Note: the PDK is modified. The flow below ran on IHP SG13G2 with a modified .lib file, in which the cells' delays, pin capacitances and power were randomly rescaled. The results are therefore not those of the original IHP SG13G2. The other PDK files (.lef, .gds, wire RC) are unchanged.

<file path="src/rtl/pinpon_pkg.sv">
// rtl/pinpon_pkg.sv - shared state and side encodings for the ping-pong match controller
package pinpon_pkg;

  typedef enum logic [2:0] {
    ST_IDLE       = 3'd0,
    ST_SERVE_WAIT = 3'd1,
    ST_RALLY      = 3'd2,
    ST_SCORE      = 3'd3,
    ST_FLASH      = 3'd4,
    ST_MATCH_END  = 3'd5
  } state_t;

  localparam logic SIDE_L = 1'b0;
  localparam logic SIDE_R = 1'b1;

endpackage

</file>
<file path="src/rtl/key_edge.sv">
// rtl/key_edge.sv - registered rising-edge detector; a key held through reset yields no edge
module key_edge (
  input  logic clk,
  input  logic rst,
  input  logic key_i,
  output logic edge_o
);

  logic key_q;

  always_ff @(posedge clk or posedge rst) begin
    if (rst) key_q <= 1'b1;
    else     key_q <= key_i;
  end

  assign edge_o = key_i & ~key_q;

endmodule

</file>
<file path="src/rtl/match_sequencer.sv">
// rtl/match_sequencer.sv - match-level controller: serve order, scoring with deuce, games, flash requests
module match_sequencer
  import pinpon_pkg::*;
#(
  parameter int WIN_POINTS   = 11,
  parameter int SERVE_ROTATE = 2,
  parameter int GAMES_TO_WIN = 2,
  parameter int SCORE_W      = 5
) (
  input  logic               clk,
  input  logic               rst,
  input  logic               key_l,
  input  logic               key_r,
  input  logic               pt_valid,
  input  logic               pt_winner,
  input  logic               flash_done,
  output logic               rally_start,
  output logic               serve_side,
  output logic               flash_req,
  output logic               flash_side,
  output logic               flash_long,
  output logic [SCORE_W-1:0] score_l,
  output logic [SCORE_W-1:0] score_r,
  output logic [1:0]         games_l,
  output logic [1:0]         games_r,
  output logic               match_over
);

  localparam int ROT_W = $clog2(SERVE_ROTATE + 1);
  localparam logic [SCORE_W-1:0] WIN_P   = SCORE_W'(WIN_POINTS);
  localparam logic [SCORE_W-1:0] DEUCE_P = SCORE_W'(WIN_POINTS - 1);
  localparam logic [SCORE_W-1:0] ONE_PT  = SCORE_W'(1);
  localparam logic [SCORE_W-1:0] LEAD_2  = SCORE_W'(2);
  localparam logic [ROT_W-1:0]   ROT_LAST = ROT_W'(SERVE_ROTATE - 1);
  localparam logic [ROT_W-1:0]   ROT_ONE  = ROT_W'(1);
  localparam logic [1:0]         GAMES_WIN = 2'(GAMES_TO_WIN);

  logic edge_l, edge_r;

  key_edge u_edge_l (.clk(clk), .rst(rst), .key_i(key_l), .edge_o(edge_l));
  key_edge u_edge_r (.clk(clk), .rst(rst), .key_i(key_r), .edge_o(edge_r));

  state_t             state_q;
  logic               winner_q;
  logic [ROT_W-1:0]   rot_cnt_q;
  logic [SCORE_W-1:0] score_l_q, score_r_q;
  logic [1:0]         games_l_q, games_r_q;
  logic               serve_q, rally_start_q, flash_req_q, flash_side_q, flash_long_q, match_over_q;

  logic [SCORE_W-1:0] score_l_d, score_r_d, win_pts, lose_pts;
  logic               game_win_d, deuce, match_won;

  // Post-point scores; an equal score at or beyond WIN_POINTS-1 folds back so counters stay bounded.
  always_comb begin
    score_l_d = score_l_q;
    score_r_d = score_r_q;
    if (winner_q == SIDE_R) score_r_d = score_r_q + ONE_PT;
    else                    score_l_d = score_l_q + ONE_PT;
    if (score_l_d >= DEUCE_P && score_r_d >= DEUCE_P && score_l_d == score_r_d) begin
      score_l_d = DEUCE_P;
      score_r_d = DEUCE_P;
    end
    win_pts    = (winner_q == SIDE_R) ? score_r_d : score_l_d;
    lose_pts   = (winner_q == SIDE_R) ? score_l_d : score_r_d;
    game_win_d = (win_pts >= WIN_P) && (win_pts > lose_pts) && ((win_pts - lose_pts) >= LEAD_2);
  end

  assign deuce     = (score_l_q >= DEUCE_P) && (score_r_q >= DEUCE_P);
  assign match_won = (flash_side_q == SIDE_R) ? (games_r_q == GAMES_WIN) : (games_l_q == GAMES_WIN);

  always_ff @(posedge clk or posedge rst) begin
    if (rst) begin
      state_q       <= ST_IDLE;
      winner_q      <= SIDE_L;
      rot_cnt_q     <= '0;
      score_l_q     <= '0;
      score_r_q     <= '0;
      games_l_q     <= '0;
      games_r_q     <= '0;
      serve_q       <= SIDE_L;
      rally_start_q <= 1'b0;
      flash_req_q   <= 1'b0;
      flash_side_q  <= SIDE_L;
      flash_long_q  <= 1'b0;
      match_over_q  <= 1'b0;
    end else begin
      rally_start_q <= 1'b0;
      case (state_q)
        ST_IDLE: begin
          if (edge_l || edge_r) begin
            serve_q <= edge_l ? SIDE_L : SIDE_R;
            state_q <= ST_SERVE_WAIT;
          end
        end
        ST_SERVE_WAIT: begin
          if ((serve_q == SIDE_L && edge_l) || (serve_q == SIDE_R && edge_r)) begin
            rally_start_q <= 1'b1;
            state_q       <= ST_RALLY;
          end
        end
        ST_RALLY: begin
          if (pt_valid) begin
            winner_q <= pt_winner;
            state_q  <= ST_SCORE;
          end
        end
        ST_SCORE: begin
          score_l_q <= score_l_d;
          score_r_q <= score_r_d;
          if (game_win_d) begin
            if (winner_q == SIDE_R) games_r_q <= games_r_q + 2'd1;
            else                    games_l_q <= games_l_q + 2'd1;
          end
          flash_long_q <= game_win_d;
          flash_side_q <= winner_q;
          flash_req_q  <= 1'b1;
          state_q      <= ST_FLASH;
        end
        ST_FLASH: begin
          if (flash_done) begin
            flash_req_q <= 1'b0;
            if (!flash_long_q) begin
              if (deuce || rot_cnt_q == ROT_LAST) begin
                serve_q   <= ~serve_q;
                rot_cnt_q <= '0;
              end else begin
                rot_cnt_q <= rot_cnt_q + ROT_ONE;
              end
              state_q <= ST_SERVE_WAIT;
            end else if (match_won) begin
              match_over_q <= 1'b1;
              state_q      <= ST_MATCH_END;
            end else begin
              score_l_q <= '0;
              score_r_q <= '0;
              rot_cnt_q <= '0;
              serve_q   <= ~flash_side_q;
              state_q   <= ST_SERVE_WAIT;
            end
          end
        end
        ST_MATCH_END: begin
          if (edge_l || edge_r) begin
            score_l_q    <= '0;
            score_r_q    <= '0;
            games_l_q    <= '0;
            games_r_q    <= '0;
            rot_cnt_q    <= '0;
            serve_q      <= SIDE_L;
            flash_side_q <= SIDE_L;
            flash_long_q <= 1'b0;
            match_over_q <= 1'b0;
            state_q      <= ST_IDLE;
          end
        end
        default: state_q <= ST_IDLE;
      endcase
    end
  end

  assign rally_start = rally_start_q;
  assign serve_side  = serve_q;
  assign flash_req   = flash_req_q;
  assign flash_side  = flash_side_q;
  assign flash_long  = flash_long_q;
  assign score_l     = score_l_q;
  assign score_r     = score_r_q;
  assign games_l     = games_l_q;
  assign games_r     = games_r_q;
  assign match_over  = match_over_q;

endmodule

</file>
<file path="config.mk">
export PLATFORM = ihp-sg13g2
export DESIGN_NAME = match_sequencer
export DESIGN_NICKNAME = d
export VERILOG_FILES = /design/src/rtl/pinpon_pkg.sv /design/src/rtl/key_edge.sv /design/src/rtl/match_sequencer.sv
export SDC_FILE = /design/constraint.sdc
export NUM_CORES = 1
export LEC_CHECK = 0
export BUFFER_PORTS_ARGS = -buffer_cell sg13g2_buf_4
export CORE_MARGIN = 22
export CORE_UTILIZATION = 50
export DETAILED_ROUTE_END_ITERATION = 7
export LIB_FILES = /design/modified/sg13g2_stdcell_typ_1p20V_25C.lib
export PLACE_DENSITY = 0.82
export SYNTH_ARGS = -nofsm -noshare
export SYNTH_HDL_FRONTEND = slang
export SYNTH_SLANG_ARGS = --single-unit
export TNS_END_PERCENT = 50
</file>
<file path="constraint.sdc">
create_clock -name clk -period 6.73 [get_ports clk]
set_clock_uncertainty 0.15 [all_clocks]
set_input_delay 2.019 -clock clk [delete_from_list [all_inputs] [get_ports clk]]
set_output_delay 2.019 -clock clk [all_outputs]
set_load 0.05 [all_outputs]
</file>
<file path="ihp-sg13g2_excerpts/config.mk">
# Some lines of ihp-sg13g2/config.mk
# The design's config.mk overrides what is set with ?=.
export DONT_USE_CELLS += \
sg13g2_lgcp_1 \
sg13g2_sighold \
sg13g2_slgcp_1 \
sg13g2_dfrbp_2
export IO_PLACER_V ?= Metal2
export IO_PLACER_H ?= Metal3
export CORE_MARGIN ?= 17.5
export PLACE_DENSITY ?= 0.65
export MIN_ROUTING_LAYER    ?= Metal2
export MAX_ROUTING_LAYER    ?= Metal5
</file>
<file path="ihp-sg13g2_excerpts/tech.lef">
# Some lines of ihp-sg13g2/lef/sg13g2_tech.lef
LAYER Metal2
  TYPE ROUTING ;
  DIRECTION VERTICAL ;
  PITCH 0.48 ;
  WIDTH 0.20 ;
END Metal2
LAYER Metal3
  TYPE ROUTING ;
  DIRECTION HORIZONTAL ;
  PITCH 0.42 ;
  WIDTH 0.20 ;
END Metal3
LAYER Metal4
  TYPE ROUTING ;
  DIRECTION VERTICAL ;
  PITCH 0.48 ;
  WIDTH 0.20 ;
END Metal4
LAYER Metal5
  TYPE ROUTING ;
  DIRECTION HORIZONTAL ;
  PITCH 0.42 ;
  WIDTH 0.20 ;
END Metal5
# Some lines of ihp-sg13g2/lef/sg13g2_stdcell.lef
SITE CoreSite
  CLASS CORE ;
  SIZE 0.48 BY 3.78 ;
END CoreSite
</file>
<file path="ihp-sg13g2_excerpts/setRC.tcl">
# Some lines of ihp-sg13g2/setRC.tcl
# kohm/um and pF/um, for estimates until the routed wires are extracted.
set_layer_rc -layer Metal2 -resistance 2.53519E-03 -capacitance 1.69121E-04
set_layer_rc -layer Metal3 -resistance 1.54329E-03 -capacitance 1.82832E-04
set_layer_rc -layer Metal4 -resistance 6.31424E-04 -capacitance 1.66454E-04
set_layer_rc -layer Metal5 -resistance 6.84051E-04 -capacitance 8.57431E-05
set_wire_rc -signal -resistance 2.07259E-03 -capacitance 1.73072E-04
set_wire_rc -clock -resistance 2.48603E-03 -capacitance 1.44812E-04
</file>
<file path="ihp-sg13g2_excerpts/modified/cells.lib">
/* Modified .lib (not the original IHP SG13G2 values) */
/* An excerpt, not the whole library; the values are the modified ones that the flow read. It holds,
   for a selection of cell families, the type with the most instances after synthesis of run 1. Some
   cells of the worst setup path after synthesis of run 1 are included. Some of that path's arcs
   have their delay table, with only the index points near the path's slews and loads. Where several
   tables fit an arc's edges, the slowest sets its delay; tables that set no delay on this path are
   left out. The other tables are samples, cut to their first index points. Everything else is left
   out. */
/* /design/modified/sg13g2_stdcell_typ_1p20V_25C.lib (modified) */
library (sg13g2_stdcell_typ_1p20V_25C) {
  delay_model : table_lookup;
  capacitive_load_unit (1,pf);
  leakage_power_unit : "1pW";
  time_unit : "1ns";
  voltage_unit : "1V";
  input_threshold_pct_fall : 50;
  input_threshold_pct_rise : 50;
  nom_voltage : 1.2;
  output_threshold_pct_fall : 50;
  output_threshold_pct_rise : 50;
  slew_lower_threshold_pct_fall : 20;
  slew_lower_threshold_pct_rise : 20;
  slew_upper_threshold_pct_fall : 80;
  slew_upper_threshold_pct_rise : 80;
  power_lut_template (POWER_7x7ds1) {
    variable_1 : input_transition_time;
    variable_2 : total_output_net_capacitance;
  }
  lu_table_template (TIMING_DELAY_7x7ds1) {
    variable_1 : input_net_transition;
    variable_2 : total_output_net_capacitance;
  }
  power_lut_template (passive_POWER_7x1ds1) {
    variable_1 : input_transition_time;
  }
  cell (sg13g2_a21o_1) {
    area : 12.7008;
    pin (X) {
      direction : "output";
      function : "((A1*A2)+B1)";
      max_capacitance : 0.3;
      timing () {
        related_pin : "B1";
        timing_sense : positive_unate;
        timing_type : combinational;
        when : "(A1 * !A2)";
        cell_rise (TIMING_DELAY_7x7ds1) {
          index_1 ("0.174, 0.3294");
          index_2 ("0.001, 0.0234");
          values ( \
            "0.138496, 0.228329", \
            "0.176452, 0.272371" \
          );
        }
      }
    }
    pin (A1) {
      direction : "input";
      capacitance : 0.00375026;
    }
    pin (A2) {
      direction : "input";
      capacitance : 0.00387413;
    }
    pin (B1) {
      direction : "input";
      capacitance : 0.00363165;
    }
  }
  cell (sg13g2_a21oi_1) {
    area : 9.072;
    cell_leakage_power : 132.793;
    pin (Y) {
      direction : "output";
      function : "!((A1*A2)+B1)";
      max_capacitance : 0.3;
      timing () {
        related_pin : "A2";
        timing_sense : negative_unate;
        timing_type : combinational;
        cell_fall (TIMING_DELAY_7x7ds1) {
          index_1 ("0.0966, 0.174, 0.3294");
          index_2 ("0.0234, 0.039");
          values ( \
            "0.224746, 0.307359", \
            "0.266141, 0.352079", \
            "0.334409, 0.43033" \
          );
        }
      }
    }
    pin (A1) {
      direction : "input";
      capacitance : 0.00415921;
    }
    pin (A2) {
      direction : "input";
      capacitance : 0.0042083;
    }
    pin (B1) {
      direction : "input";
      capacitance : 0.00397204;
    }
  }
  cell (sg13g2_and2_1) {
    area : 9.072;
    cell_leakage_power : 161.004;
    pin (X) {
      direction : "output";
      function : "(A*B)";
      max_capacitance : 0.3;
      timing () {
        related_pin : "A";
        timing_sense : positive_unate;
        timing_type : combinational;
        cell_rise (TIMING_DELAY_7x7ds1) {
          index_1 ("0.0186, 0.0966");
          index_2 ("0.001, 0.0234, 0.039");
          values ( \
            "0.112706, 0.229639, 0.303934", \
            "0.167428, 0.286017, 0.360182" \
          );
        }
      }
    }
    pin (A) {
      direction : "input";
      capacitance : 0.00284767;
    }
    pin (B) {
      direction : "input";
      capacitance : 0.00284045;
    }
  }
  cell (sg13g2_buf_1) {
    area : 7.2576;
    cell_leakage_power : 119.142;
    pin (X) {
      direction : "output";
      function : "A";
      max_capacitance : 0.3;
      timing () {
        related_pin : "A";
        timing_sense : positive_unate;
        timing_type : combinational;
        cell_rise (TIMING_DELAY_7x7ds1) {
          index_1 ("0.0186, 0.0966, 0.174");
          index_2 ("0.001, 0.0234, 0.039");
          values ( \
            "0.0665992, 0.154522, 0.212914", \
            "0.111186, 0.199966, 0.258453", \
            "0.139076, 0.228844, 0.28722" \
          );
        }
      }
    }
    pin (A) {
      direction : "input";
      capacitance : 0.00314611;
    }
  }
  cell (sg13g2_dfrbpq_1) {
    area : 48.9888;
    cell_leakage_power : 857.667;
    pin (Q) {
      direction : "output";
      function : "IQ";
      max_capacitance : 0.3;
      timing () {
        related_pin : "CLK";
        timing_sense : non_unate;
        timing_type : rising_edge;
        cell_rise (TIMING_DELAY_7x7ds1) {
          index_1 ("0.0186, 0.0966");
          index_2 ("0.001, 0.0234, 0.039");
          values ( \
            "0.281362, 0.398801, 0.47677", \
            "0.348989, 0.467464, 0.545641" \
          );
        }
      }
    }
    pin (CLK) {
      direction : "input";
      capacitance : 0.00365598;
      internal_power () {
        rise_power (passive_POWER_7x1ds1) {
          index_1 ("0.0186, 0.0966");
          values ( \
            "0.0175644, 0.0169502" \
          );
        }
      }
    }
    pin (D) {
      direction : "input";
      capacitance : 0.0018739;
    }
    pin (RESET_B) {
      direction : "input";
      capacitance : 0.00671439;
    }
    ff (IQ,IQN) {
      clear : "RESET_B'";
      clocked_on : "CLK";
      next_state : "D";
    }
  }
  cell (sg13g2_inv_1) {
    area : 5.4432;
    cell_leakage_power : 85.6844;
    pin (Y) {
      direction : "output";
      function : "!(A)";
      max_capacitance : 0.3;
      timing () {
        related_pin : "A";
        timing_sense : negative_unate;
        timing_type : combinational;
        cell_rise (TIMING_DELAY_7x7ds1) {
          index_1 ("0.0186, 0.0966, 0.174");
          index_2 ("0.001, 0.0234");
          values ( \
            "0.0337261, 0.139231", \
            "0.0653268, 0.208902", \
            "0.0811133, 0.264089" \
          );
        }
      }
    }
    pin (A) {
      direction : "input";
      capacitance : 0.00263805;
    }
  }
  cell (sg13g2_mux2_1) {
    area : 18.144;
    cell_leakage_power : 371.972;
    pin (X) {
      direction : "output";
      function : "(!S*A0)+(S*A1)";
      max_capacitance : 0.3;
      timing () {
        related_pin : "A0";
        timing_sense : positive_unate;
        timing_type : combinational;
        cell_rise (TIMING_DELAY_7x7ds1) {
          index_1 ("0.0186, 0.0966, 0.174");
          index_2 ("0.001, 0.0234, 0.039");
          values ( \
            "0.0878716, 0.166418, 0.21579", \
            "0.127371, 0.206288, 0.255768", \
            "0.154251, 0.234161, 0.283799" \
          );
        }
      }
    }
    pin (A0) {
      direction : "input";
      capacitance : 0.00255811;
    }
    pin (A1) {
      direction : "input";
      capacitance : 0.00265384;
    }
    pin (S) {
      direction : "input";
      capacitance : 0.00464629;
    }
  }
  cell (sg13g2_nand2_1) {
    area : 7.2576;
    cell_leakage_power : 87.7452;
    pin (Y) {
      direction : "output";
      function : "!(A*B)";
      max_capacitance : 0.3;
      timing () {
        related_pin : "B";
        timing_sense : negative_unate;
        timing_type : combinational;
        cell_fall (TIMING_DELAY_7x7ds1) {
          index_1 ("0.174, 0.3294");
          index_2 ("0.001, 0.0234, 0.039");
          values ( \
            "0.107998, 0.286684, 0.385443", \
            "0.134806, 0.361476, 0.472593" \
          );
        }
      }
    }
    pin (A) {
      direction : "input";
      capacitance : 0.00303023;
    }
    pin (B) {
      direction : "input";
      capacitance : 0.00312703;
    }
  }
  cell (sg13g2_nor2_1) {
    area : 7.2576;
    cell_leakage_power : 82.9235;
    pin (Y) {
      direction : "output";
      function : "!(A+B)";
      max_capacitance : 0.3;
    }
    pin (A) {
      direction : "input";
      capacitance : 0.0031319;
    }
    pin (B) {
      direction : "input";
      capacitance : 0.00300663;
    }
  }
  cell (sg13g2_nor2b_1) {
    area : 9.072;
    pin (Y) {
      direction : "output";
      function : "!(A+!B_N)";
      max_capacitance : 0.3;
      timing () {
        related_pin : "B_N";
        timing_sense : positive_unate;
        timing_type : combinational;
        cell_rise (TIMING_DELAY_7x7ds1) {
          index_1 ("0.0186, 0.0966");
          index_2 ("0.001, 0.0234, 0.039");
          values ( \
            "0.12509, 0.353566, 0.50981", \
            "0.183446, 0.412354, 0.569077" \
          );
        }
      }
    }
    pin (A) {
      direction : "input";
      capacitance : 0.00301118;
    }
    pin (B_N) {
      direction : "input";
      capacitance : 0.00233391;
    }
  }
  cell (sg13g2_nor3_1) {
    area : 9.072;
    pin (Y) {
      direction : "output";
      function : "!(A+B+C)";
      max_capacitance : 0.3;
      timing () {
        related_pin : "B";
        timing_sense : negative_unate;
        timing_type : combinational;
        cell_rise (TIMING_DELAY_7x7ds1) {
          index_1 ("0.3294, 0.6408");
          index_2 ("0.001, 0.0234");
          values ( \
            "0.232187, 0.652893", \
            "0.280657, 0.800156" \
          );
        }
      }
    }
    pin (A) {
      direction : "input";
      capacitance : 0.00310131;
    }
    pin (B) {
      direction : "input";
      capacitance : 0.00311293;
    }
    pin (C) {
      direction : "input";
      capacitance : 0.00298572;
    }
  }
  cell (sg13g2_o21ai_1) {
    area : 9.072;
    cell_leakage_power : 127.906;
    pin (Y) {
      direction : "output";
      function : "!((A1+A2)*B1)";
      max_capacitance : 0.3;
      timing () {
        related_pin : "A2";
        timing_sense : negative_unate;
        timing_type : combinational;
        cell_rise (TIMING_DELAY_7x7ds1) {
          index_1 ("0.0966, 0.174, 0.3294, 0.6408");
          index_2 ("0.001, 0.0234");
          values ( \
            "0.133604, 0.383028", \
            "0.164984, 0.435928", \
            "0.210256, 0.534268", \
            "0.277072, 0.691276" \
          );
        }
      }
      internal_power () {
        related_pin : "B1";
        rise_power (POWER_7x7ds1) {
          index_1 ("0.0186, 0.0966");
          index_2 ("0.001, 0.0234");
          values ( \
            "0.00355585, 0.00463416", \
            "0.00323383, 0.00413858" \
          );
        }
      }
    }
    pin (A1) {
      direction : "input";
      capacitance : 0.00370871;
    }
    pin (A2) {
      direction : "input";
      capacitance : 0.00367466;
    }
    pin (B1) {
      direction : "input";
      capacitance : 0.00353059;
    }
  }
  cell (sg13g2_or2_1) {
    area : 9.072;
    cell_leakage_power : 158.555;
    pin (X) {
      direction : "output";
      function : "(A+B)";
      max_capacitance : 0.3;
      timing () {
        related_pin : "A";
        timing_sense : positive_unate;
        timing_type : combinational;
        cell_rise (TIMING_DELAY_7x7ds1) {
          index_1 ("0.0186, 0.0966");
          index_2 ("0.001, 0.0234");
          values ( \
            "0.0653854, 0.141916", \
            "0.108495, 0.185632" \
          );
        }
      }
    }
    pin (A) {
      direction : "input";
      capacitance : 0.00303656;
    }
    pin (B) {
      direction : "input";
      capacitance : 0.00282546;
    }
  }
  cell (sg13g2_xnor2_1) {
    area : 14.5152;
    cell_leakage_power : 325.261;
    pin (Y) {
      direction : "output";
      function : "!(A^B)";
      max_capacitance : 0.3;
      timing () {
        related_pin : "A";
        timing_sense : non_unate;
        timing_type : combinational;
        cell_rise (TIMING_DELAY_7x7ds1) {
          index_1 ("0.0186, 0.0966");
          index_2 ("0.001, 0.0234, 0.039");
          values ( \
            "0.070171, 0.240475, 0.356488", \
            "0.1057, 0.281972, 0.398454" \
          );
        }
      }
      internal_power () {
        related_pin : "B";
        rise_power (POWER_7x7ds1) {
          index_1 ("0.0186, 0.0966, 0.174");
          index_2 ("0.001, 0.0234");
          values ( \
            "0.0132843, 0.0132291", \
            "0.0127212, 0.0129845", \
            "0.0127305, 0.0130077" \
          );
        }
      }
    }
    pin (A) {
      direction : "input";
      capacitance : 0.00612775;
    }
    pin (B) {
      direction : "input";
      capacitance : 0.00554626;
    }
  }
}
</file>
# results with the modified .lib
# Use of the excerpt's cells after synthesis of run 1
# synth_cell_usage
cell_type	n	total_area_um2
o21ai_1	36	326.6
dfrbpq_1	28	1371.7
nor2_1	23	166.9
nand2_1	21	152.4
inv_1	18	98.0
a21oi_1	16	145.2
xnor2_1	14	203.2
and2_1	12	108.9
nor3_1	12	108.9
a21o_1	11	139.7
mux2_1	10	181.4
nor2b_1	9	81.6
buf_1	6	43.5
or2_1	5	45.4
other types (19)	76	876.1
total	297	4049.5

# Slew, load and delay along the worst setup path after synthesis of run 1
# Ideal clock, no wire load.
# synth_launch
path_kind	input -> register
port_arrival_ns	2.0190
# synth_arcs
cell_type	pins	edges	in_slew_ns	load_cap_pF	arc_delay_ns
nor2b_1	B_N->Y	rise->rise	0.0000	0.0200	0.3046
nand2_1	B->Y	rise->fall	0.3293	0.0065	0.1902
o21ai_1	A2->Y	fall->rise	0.1752	0.0075	0.2443
a21oi_1	A2->Y	rise->fall	0.1986	0.0322	0.3261
nor3_1	B->Y	fall->rise	0.3610	0.0037	0.2894
a21o_1	B1->X	rise->rise	0.2226	0.0019	0.1539
# synth_path_end
t_arrival_ns	3.5275
required_ns	6.3527
setup_slack_ns	2.8252

# results with the modified .lib
==> flow_metrics.tcl, run 1 <==
set metrics [dict create \
    reg2reg_to "games_r[1]$_DFFE_PP0P_" \
    power.share.clock_pct 6.9 \
    drtIter0Drc 130 \
    crit_fanout 7 \
    p_leak_nw 264 \
    top_layer "Metal5" \
    wl_metal3_mm 3.60 \
    core_um2 7800 \
    synth_seq_area_share_pct 33.9 \
    synth-seq-cells 28 \
    synth_nets 304 \
    start_util_pct 51.9 \
    portBuffers 26 \
    worstHoldStart "rot_cnt_q[1]$_DFFE_PP0P_" \
    path_class "flip-flop to flip-flop" \
    worstRegToRegCells 11 \
    synth_top_area_cell "dfrbpq_1" \
    cts_hold_buf 0 \
    cts_tree "built" \
    drv_fanout 0 \
    hold_depth 1 \
    clk_pin_slew_worst_paths_ns 0.07 \
    max-vdd-ir-drop_mv 2.59 \
    drt-wirelength-per-cell_um 23.0 \
    root_buffer "buf_4" \
    drv_slew 0 \
    path_delay_family "simple AND/OR/NAND/NOR gates" \
    routed_wl_mm 7.76 \
    syn2layout_area_growth_pct 12.1 \
    synthTopCellsByArea "dfrbpq_1 (34%), o21ai_1 (8.1%), xnor2_1 (5.0%)" \
    io_pins 27 \
    cts_buffer_depth 2 \
    drive_gt1_share_pct 11.2 \
    finalHoldViolCount 0 \
    drt-metal2-wl_mm 3.87 \
    final_common_cell "o21ai_1" \
    htree_levels 2 \
    grt_pass1_vias 2290 \
    crit_path_start_kind "flip-flop" \
    clk_latency_ns 0.29 \
    hpwl_mm 6.24 \
    fp.dieArea_um2 18000 \
    tightest_slew_ns 0.837 \
    p_sw_share_pct 31.9 \
    grt_antenna_before_repair 0 \
    antenna_cells 0 \
    cts_sinks 28 \
    p_total_mw 1.22 \
    drc_errors 0 \
    setup_violations 0 \
    die_w_um 134 \
    n_fill_cell 435 \
    track_usage_pct 6.18 \
    cts_buffers 5 \
    crit_chain "buf_1 > buf_1 > nand3_1 > xor2_1 > nor2_1 > nor3_1 > o21ai_1 > and3_1 > o21ai_1 > nand4_1 > nand3_1" \
    antenna_left 0 \
    ys_warn_count 1 \
    max_freq_mhz 240 \
    finalSetupTns_ns 0 \
    post-place-ws_ns 2.53 \
    postCtsSetupBuffers 0 \
    cp-end-kind "flip-flop" \
    netlist.area_leader.share_pct 33.9 \
    cp.buffers_inverters 2 \
    wl_metal4_um 278 \
    max_stage_delay_ns 0.49 \
    power.share.combinational_pct 50.7 \
    grt_first_pass_wirelength_mm 13.2 \
    row_count 23 \
    cts_resized 0 \
    tap_cells 0 \
    synth_area_um2 4050 \
    crit_required_ns 6.63 \
    intPower_uw 833 \
    firstDrtPassIters 4 \
    power_switching_uw 390 \
    seqPwrFrac_pct 42.4 \
    worstReg2RegStart "winner_q$_DFFE_PP0P_" \
    slew_headroom_pct 66.6 \
    netlist-cell-type-count 33 \
    min_period_ns 4.16 \
    grt.overflow.total 0 \
    arrival_ns 4.07 \
    cap_violations 0 \
    status "finished clean" \
    die_h_um 134 \
    syn_area_per_cell_um2 13.6 \
    rsz0062_at_grt "no" \
    drt-vias-per-instance 6.61 \
    period_share_pct 61.9 \
    synthCells 297 \
    mostFrequentLayoutCells "o21ai_1 (36), buf_4 (31), dfrbpq_1 (28)" \
    place_congestion 0.493 \
    fin_nets 347 \
    fin_hold_ws_ns 0.401 \
    cp_slowest_cell "o21ai_1" \
    num_vias 2234 \
    hp-class "flip-flop to flip-flop" \
    regToRegSetupSlack_ns 2.57 \
    grt_max_degree 9 \
    power_density_nw_per_um2 269 \
    min_to "rot_cnt_q[1]$_DFFE_PP0P_" \
    worst_slack_ns 2.57 \
]
[state kept, by name, indices dropped and copies added, names as in the netlist]
signal	cells
games_l	2
u_edge_l.key_q	1
rally_start	1
flash_side	1
score_l	5
flash_req	1
score_r	5
u_edge_r.key_q	1
rot_cnt_q	2
flash_long	1
state_q	3
serve_side	1
match_over	1
games_r	2
winner_q	1
[per-stage QoR]
step                      utilization [%]  instances  area (µm²)
after global routing                 58.2        338        4540
final                                58.2        338        4540
after detailed placement             57.3        333        4470
after floorplan                         -        297        4050
after CTS                            58.2        338        4540
after global placement               57.3        333        4470
[power groups by stage]
stage	clock (mW)	sequential, mW	combinational [mW]
after floorplan	0	0.579	0.419
after detailed placement	0	0.526	0.617
after CTS	0.0860	0.519	0.618
after global placement	0	0.526	0.611
final	0.0841	0.519	0.620
after global routing	0.0908	0.524	0.668
[worst max path at each step]
stage                              to  slack, ns                  from  cells past startpoint
2_1_floorplan  score_r[2]$_DFFE_PP0P_       2.83            flash_done                      6
3_5_place_dp   score_l[2]$_DFFE_PP0P_       2.53            flash_done                      8
4_1_cts        games_r[1]$_DFFE_PP0P_       2.64  winner_q$_DFFE_PP0P_                     11
6_report       games_r[1]$_DFFE_PP0P_       2.57  winner_q$_DFFE_PP0P_                     11
3_3_place_gp   score_r[2]$_DFFE_PP0P_       2.61            flash_done                      8
5_1_grt        games_r[1]$_DFFE_PP0P_       2.11  winner_q$_DFFE_PP0P_                     11
[cell usage after synthesis (all sizes together)]
master / instances
a22oi: 6
a21oi: 17
nand4: 10
a21o: 11
or4: 3
mux2: 10
xor2: 1
and4: 3
nand2b: 8
and3: 3
or3: 2
xnor2: 14
nand3: 17
nor2: 23
nor4: 4
nor2b: 9
inv: 18
nor3: 13
o21ai: 36
and2: 12
nand2: 21
nand3b: 3
or2: 7
buf: 12
a221oi: 6
dfrbpq: 28
[metal layers]
metal   GRT usage, %  up-vias
Metal3          10.1       63
Metal1             -     1167
Metal4             0        2
Metal5             0        -
Metal2          15.3     1002
[area by class of cell]
type | count | area [µm²] | area share (%)
repair buffers | 48 | 537 | 11.8
clock buffers | 5 | 72.6 | 1.60
inverters | 18 | 98.0 | 2.16
multi-input cells | 239 | 2460 | 54.2
flip-flops and latches | 28 | 1370 | 30.2
[cells by family (layout without fill, tap and decap cells)]
family | after synthesis | count (layout) | share of synthesized area (%)
AND/OR/NAND/NOR | 138 | 138 | 31.7
XOR/XNOR | 15 | 15 | 5.38
multiplexers | 10 | 10 | 4.48
AO/OA/AOI/OAI | 76 | 76 | 19.2
buffers and inverters | 30 | 71 | 5.33
flip-flops | 28 | 28 | 33.9
No activity file was read; power rests on OpenSTA's default activity.
==> run 2, diff against run 1 <==
==> constraint.sdc (replaced) <==
create_clock -name clk -period 4.35 [get_ports clk]
set_clock_uncertainty 0.15 [all_clocks]
set_input_delay 1.305 -clock clk [delete_from_list [all_inputs] [get_ports clk]]
set_output_delay 1.305 -clock clk [all_outputs]
set_load 0.05 [all_outputs]
# results with the modified .lib
==> flow_metrics.tcl, run 2 (same netlist as run 1, synthesis figures left out) <==
set metrics [dict create \
    cts_resized 0 \
    drt-metal2-wl_mm 4.11 \
    syn2layout_area_growth_pct 12.3 \
    power_density_nw_per_um2 418 \
    path_delay_family "simple AND/OR/NAND/NOR gates" \
    max-vdd-ir-drop_mv 4.94 \
    cts_buffers 5 \
    worst_slack_ns 0.433 \
    routed_wl_mm 8.02 \
    fin_cells 339 \
    drtIter0Drc 108 \
    intPower_mw 1.29 \
    cp-end-kind "flip-flop" \
    rsz0062_at_grt "no" \
    cap_violations 0 \
    crit_required_ns 4.24 \
    final_util_pct 58.3 \
    drive_gt1_share_pct 11.2 \
    grt_max_degree 9 \
    cts_hold_buf 0 \
    die_h_um 134 \
    fp.dieArea_um2 18000 \
    crit_chain "buf_1 > buf_1 > nor2b_1 > a21oi_2 > o21ai_1 > nand2_1 > nor3_1 > or2_1 > nor2_1 > o21ai_1 > o21ai_1" \
    track_usage_pct 6.16 \
    worstRegToRegCells 11 \
    path_class "flip-flop to flip-flop" \
    postCtsSetupBuffers 0 \
    clk_pin_slew_worst_paths_ns 0.08 \
    min_to "state_q[1]$_DFFE_PP0P_" \
    finalSetupTns_ns 0 \
    top_layer "Metal4" \
    antenna_cells 0 \
    final_design_area_no_fill_um2 4550 \
    seqPwrFrac_pct 42.2 \
    slew_headroom_pct 71.9 \
    reg2reg_to "score_l[0]$_DFFE_PP0P_" \
    place_area_um2 4480 \
    p_leak_nw 257 \
    power_switching_uw 612 \
    period_share_pct 90.0 \
    cts_tree "built" \
    drv_fanout 0 \
    n_fill_cell 463 \
    hpwl_mm 6.31 \
    worstReg2RegStart "winner_q$_DFFE_PP0P_" \
    post-place-ws_ns 0.573 \
    wl_metal4_um 285 \
    cts_sinks 28 \
    drc_errors 0 \
    cts_buffer_depth 2 \
    grt.overflow.total 0 \
    wl_metal3_mm 3.62 \
    place_inst 334 \
    start_util_pct 51.9 \
    cp.buffers_inverters 2 \
    io_pins 27 \
    finalHoldViolCount 0 \
    max_stage_delay_ns 0.68 \
    arrival_ns 3.81 \
    worstHoldStart "state_q[2]$_DFFE_PP0P_" \
    max_freq_mhz 255 \
    clk_latency_ns 0.28 \
    place_congestion 0.494 \
    tap_cells 0 \
    cpMostUsedCell "o21ai_1" \
    htree_levels 2 \
    crit_fanout 8 \
    portBuffers 26 \
    tightest_slew_ns 0.704 \
    mostFrequentLayoutCells "o21ai_1 (36), buf_4 (31), dfrbpq_1 (28)" \
    die_w_um 134 \
    regToRegSetupSlack_ns 0.43 \
    grt_pass1_vias 2208 \
    grt_first_pass_wirelength_mm 13.0 \
    grt_antenna_before_repair 0 \
    drt-wirelength-per-cell_um 23.6 \
    setup_violations 0 \
    status "finished clean" \
    firstDrtPassIters 4 \
    hold_depth 1 \
    row_count 23 \
    power.share.combinational_pct 51.0 \
    fin_nets 348 \
    p_total_mw 1.90 \
    hp-class "flip-flop to flip-flop" \
    final_common_cell "o21ai_1" \
    drv_slew 0 \
    core_um2 7800 \
    drt-vias-per-instance 6.72 \
    min_period_ns 3.92 \
    root_buffer "buf_4" \
    fin_hold_ws_ns 0.364 \
    p_sw_share_pct 32.2 \
    num_vias 2279 \
    crit_path_start_kind "flip-flop" \
    power.share.clock_pct 6.8 \
    antenna_left 0 \
    cp_slowest_cell "nor3_1" \
]
[run 2: cell types whose count changed in the layout (fill, tap and decap cells not counted)]
cell / before / now
buf_1: 22 / 23
[run 2: worst reg2reg max path, delay by kind of cell (launching register included)]
kind                   cells  stage delay, ns
buffers and inverters      2            0.50
AND/OR/NAND/NOR            5            1.57
AO/OA/AOI/OAI              4            1.02
flip-flops                 1            0.43
[run 2: worst max path at each step]
stage | start | endpoint | slack [ns] | cells after the start
floorplan | score_r[2]$_DFFE_PP0P_ | games_l[1]$_DFFE_PP0P_ | 0.70 | 10
CTS | winner_q$_DFFE_PP0P_ | score_l[0]$_DFFE_PP0P_ | 0.52 | 11
global route | winner_q$_DFFE_PP0P_ | games_r[1]$_DFFE_PP0P_ | 0.13 | 11
detailed placement | winner_q$_DFFE_PP0P_ | games_r[1]$_DFFE_PP0P_ | 0.57 | 11
finish | winner_q$_DFFE_PP0P_ | score_l[0]$_DFFE_PP0P_ | 0.43 | 11
global placement | winner_q$_DFFE_PP0P_ | games_l[1]$_DFFE_PP0P_ | 0.67 | 11
[run 2: power groups by stage]
stage          Clock [mW]  Sequential, mW  Combinational, mW
6_report            0.130           0.801              0.969
5_1_grt             0.140           0.809               1.04
3_3_place_gp            0           0.810              0.945
2_1_floorplan           0           0.896              0.648
4_1_cts             0.133           0.800              0.963
3_5_place_dp            0           0.811              0.959
[run 2: area by class of cell]
class                      count  area (µm²)  share of cell area, %
clock buffer                   5        72.6                   1.60
inverter                      18        98.0                   2.15
multi-input combinational    239        2460                   54.1
sequential                    28        1370                   30.2
timing repair buffer          49         544                   12.0
[run 2: metal layers]
| metal | vias up | track usage (%) |
|---|---|---|
| Metal1 | 1171 | - |
| Metal2 | 1051 | 15.7 |
| Metal3 | 57 | 9.68 |
| Metal4 | 0 | 0 |
| Metal5 | - | 0 |
==> run 3, diff against run 2 <==
--- a/config.mk
+++ b/config.mk
@@ -7,10 +7,10 @@
 export LEC_CHECK = 0
 export BUFFER_PORTS_ARGS = -buffer_cell sg13g2_buf_4
 export CORE_MARGIN = 22
-export CORE_UTILIZATION = 50
+export CORE_UTILIZATION = 25
 export DETAILED_ROUTE_END_ITERATION = 7
 export LIB_FILES = /design/modified/sg13g2_stdcell_typ_1p20V_25C.lib
-export PLACE_DENSITY = 0.82
+export PLACE_DENSITY = 0.52
 export SYNTH_ARGS = -nofsm -noshare
 export SYNTH_HDL_FRONTEND = slang
 export SYNTH_SLANG_ARGS = --single-unit
==> constraint.sdc (replaced) <==
create_clock -name clk -period 3.9 [get_ports clk]
set_clock_uncertainty 0.15 [all_clocks]
set_input_delay 1.17 -clock clk [delete_from_list [all_inputs] [get_ports clk]]
set_output_delay 1.17 -clock clk [all_outputs]
set_load 0.05 [all_outputs]
# results with the modified .lib
==> flow_metrics.tcl, run 3 (same netlist as run 1, synthesis figures left out) <==
set metrics [dict create \
    place_congestion 0.471 \
    hpwl_mm 7.24 \
    clk_latency_ns 0.29 \
    setup_violations 0 \
    cts_sinks 28 \
    die_h_um 171 \
    root_buffer "buf_4" \
    grt_antenna_before_repair 0 \
    path_class "flip-flop to flip-flop" \
    fin_hold_ws_ns 0.390 \
    cp-end-kind "flip-flop" \
    row_count 33 \
    status "finished clean" \
    crit_chain "inv_1 > nor4_2 > nor2_1 > nor4_1 > a221oi_1 > and3_1 > o21ai_1 > buf_2 > nand4_1 > nand3_1" \
    crit_required_ns 3.81 \
    min_period_ns 3.64 \
    drv_fanout 0 \
    die_w_um 171 \
    mostFrequentLayoutCells "o21ai_1 (36), buf_1 (35), buf_4 (31)" \
    rsz0062_at_grt "no" \
    drt-wirelength-per-cell_um 25.4 \
    grt_max_degree 9 \
    portBuffers 26 \
    routed_wl_mm 9.03 \
    p_total_mw 2.15 \
    arrival_ns 3.54 \
    num_vias 2322 \
    grt_pass1_vias 2411 \
    grt_first_pass_wirelength_mm 14.5 \
    n_fill_cell 1098 \
    fin_nets 364 \
    period_share_pct 93.3 \
    max_stage_delay_ns 0.52 \
    tap_cells 0 \
    syn2layout_area_growth_pct 15.5 \
    antenna_left 0 \
    io_pins 27 \
    fp.dieArea_um2 29300 \
    core_um2 15800 \
    cts_buffers 5 \
    crit_fanout 7 \
    post-place-ws_ns 0.121 \
    cp_slowest_cell "nor4_2" \
    final_common_cell "o21ai_1" \
    finalHoldViolCount 0 \
    ff_latch_area_um2 1370 \
    finalSetupTns_ns 0 \
    cts_buffer_depth 2 \
    htree_levels 2 \
    hp-class "flip-flop to flip-flop" \
    p_leak_nw 804 \
    tightest_slew_ns 0.727 \
    start_util_pct 25.6 \
    drive_gt1_share_pct 12.1 \
    slew_headroom_pct 71.0 \
    cts_tree "built" \
    worst_slack_ns 0.263 \
    max-vdd-ir-drop_mv 4.96 \
    drc_errors 0 \
    power_density_nw_per_um2 460 \
    clk_pin_slew_worst_paths_ns 0.08 \
    track_usage_pct 4.26 \
    cap_violations 0 \
    max_freq_mhz 275 \
    firstDrtPassIters 4 \
    drv_slew 0 \
    antenna_cells 0 \
    cts_hold_buf 0 \
    crit_path_start_kind "flip-flop" \
    multi_input_area_um2 2470 \
    grt.overflow.total 0 \
    drtIter0Drc 97 \
    drt-vias-per-instance 6.54 \
]
==> run 3: cell count changes in the layout (fill, tap and decap cells not counted), sizes merged <==
cell,before,now
buf,54,70
==> run 3: timing repair <==
item | CTS | global route
setup buffers | 0 | 7
setup endpoints to repair | 0 | 5
resized for setup | 0 | 2
==> run 3: routing by layer <==
layer	GRT usage, %	wire length (µm)	vias up	part of all wire, %
Metal3	7.40	4300	40	48
Metal5	0	0	-	0
Metal2	9.91	4600	1082	51
Metal1	-	-	1200	-
Metal4	0	131	0	1.5
==> run 3: layout make-up <==
type / count / area share [%]
Inverter: 18 / 2.09
Sequential cell: 28 / 29.3
Multi-Input combinational cell: 239 / 52.8
Clock buffer: 5 / 1.55
Timing Repair Buffer: 65 / 14.3
==> run 3: through the flow <==
step	instances	instance area, µm²	util, %
floorplan	297	4050	-
global placement	343	4540	28.7
detailed placement	343	4540	28.7
CTS	348	4620	29.2
global route	355	4680	29.6
finish	355	4680	29.6
==> run 3: worst paths after layout <==
kind,start,to,slack (ns),cells after the start
worst min-delay path,rot_cnt_q[1]$_DFFE_PP0P_,rot_cnt_q[1]$_DFFE_PP0P_,0.39,1
worst min register to register,rot_cnt_q[1]$_DFFE_PP0P_,rot_cnt_q[1]$_DFFE_PP0P_,0.39,1
worst max register to register,score_l[2]$_DFFE_PP0P_,games_r[1]$_DFFE_PP0P_,0.26,10
max in group asynchronous,rst,serve_side$_DFFE_PP0P_,1.64,3
min in group asynchronous,rst,score_l[3]$_DFFE_PP0P_,1.46,2
worst max-delay path,score_l[2]$_DFFE_PP0P_,games_r[1]$_DFFE_PP0P_,0.26,10
==> run 3: critical path: cells and delay by family, from the launching register on <==
kind | cells | cell delay (ns)
simple gates | 6 | 1.87
buf+inv | 2 | 0.52
flops | 1 | 0.50
compound gates | 2 | 0.39
==> run 3: power by group <==
group          internal, mW  switching (mW)
clock                0.0772          0.0715
sequential            0.816          0.0802
combinational         0.562           0.546
total                  1.46           0.697
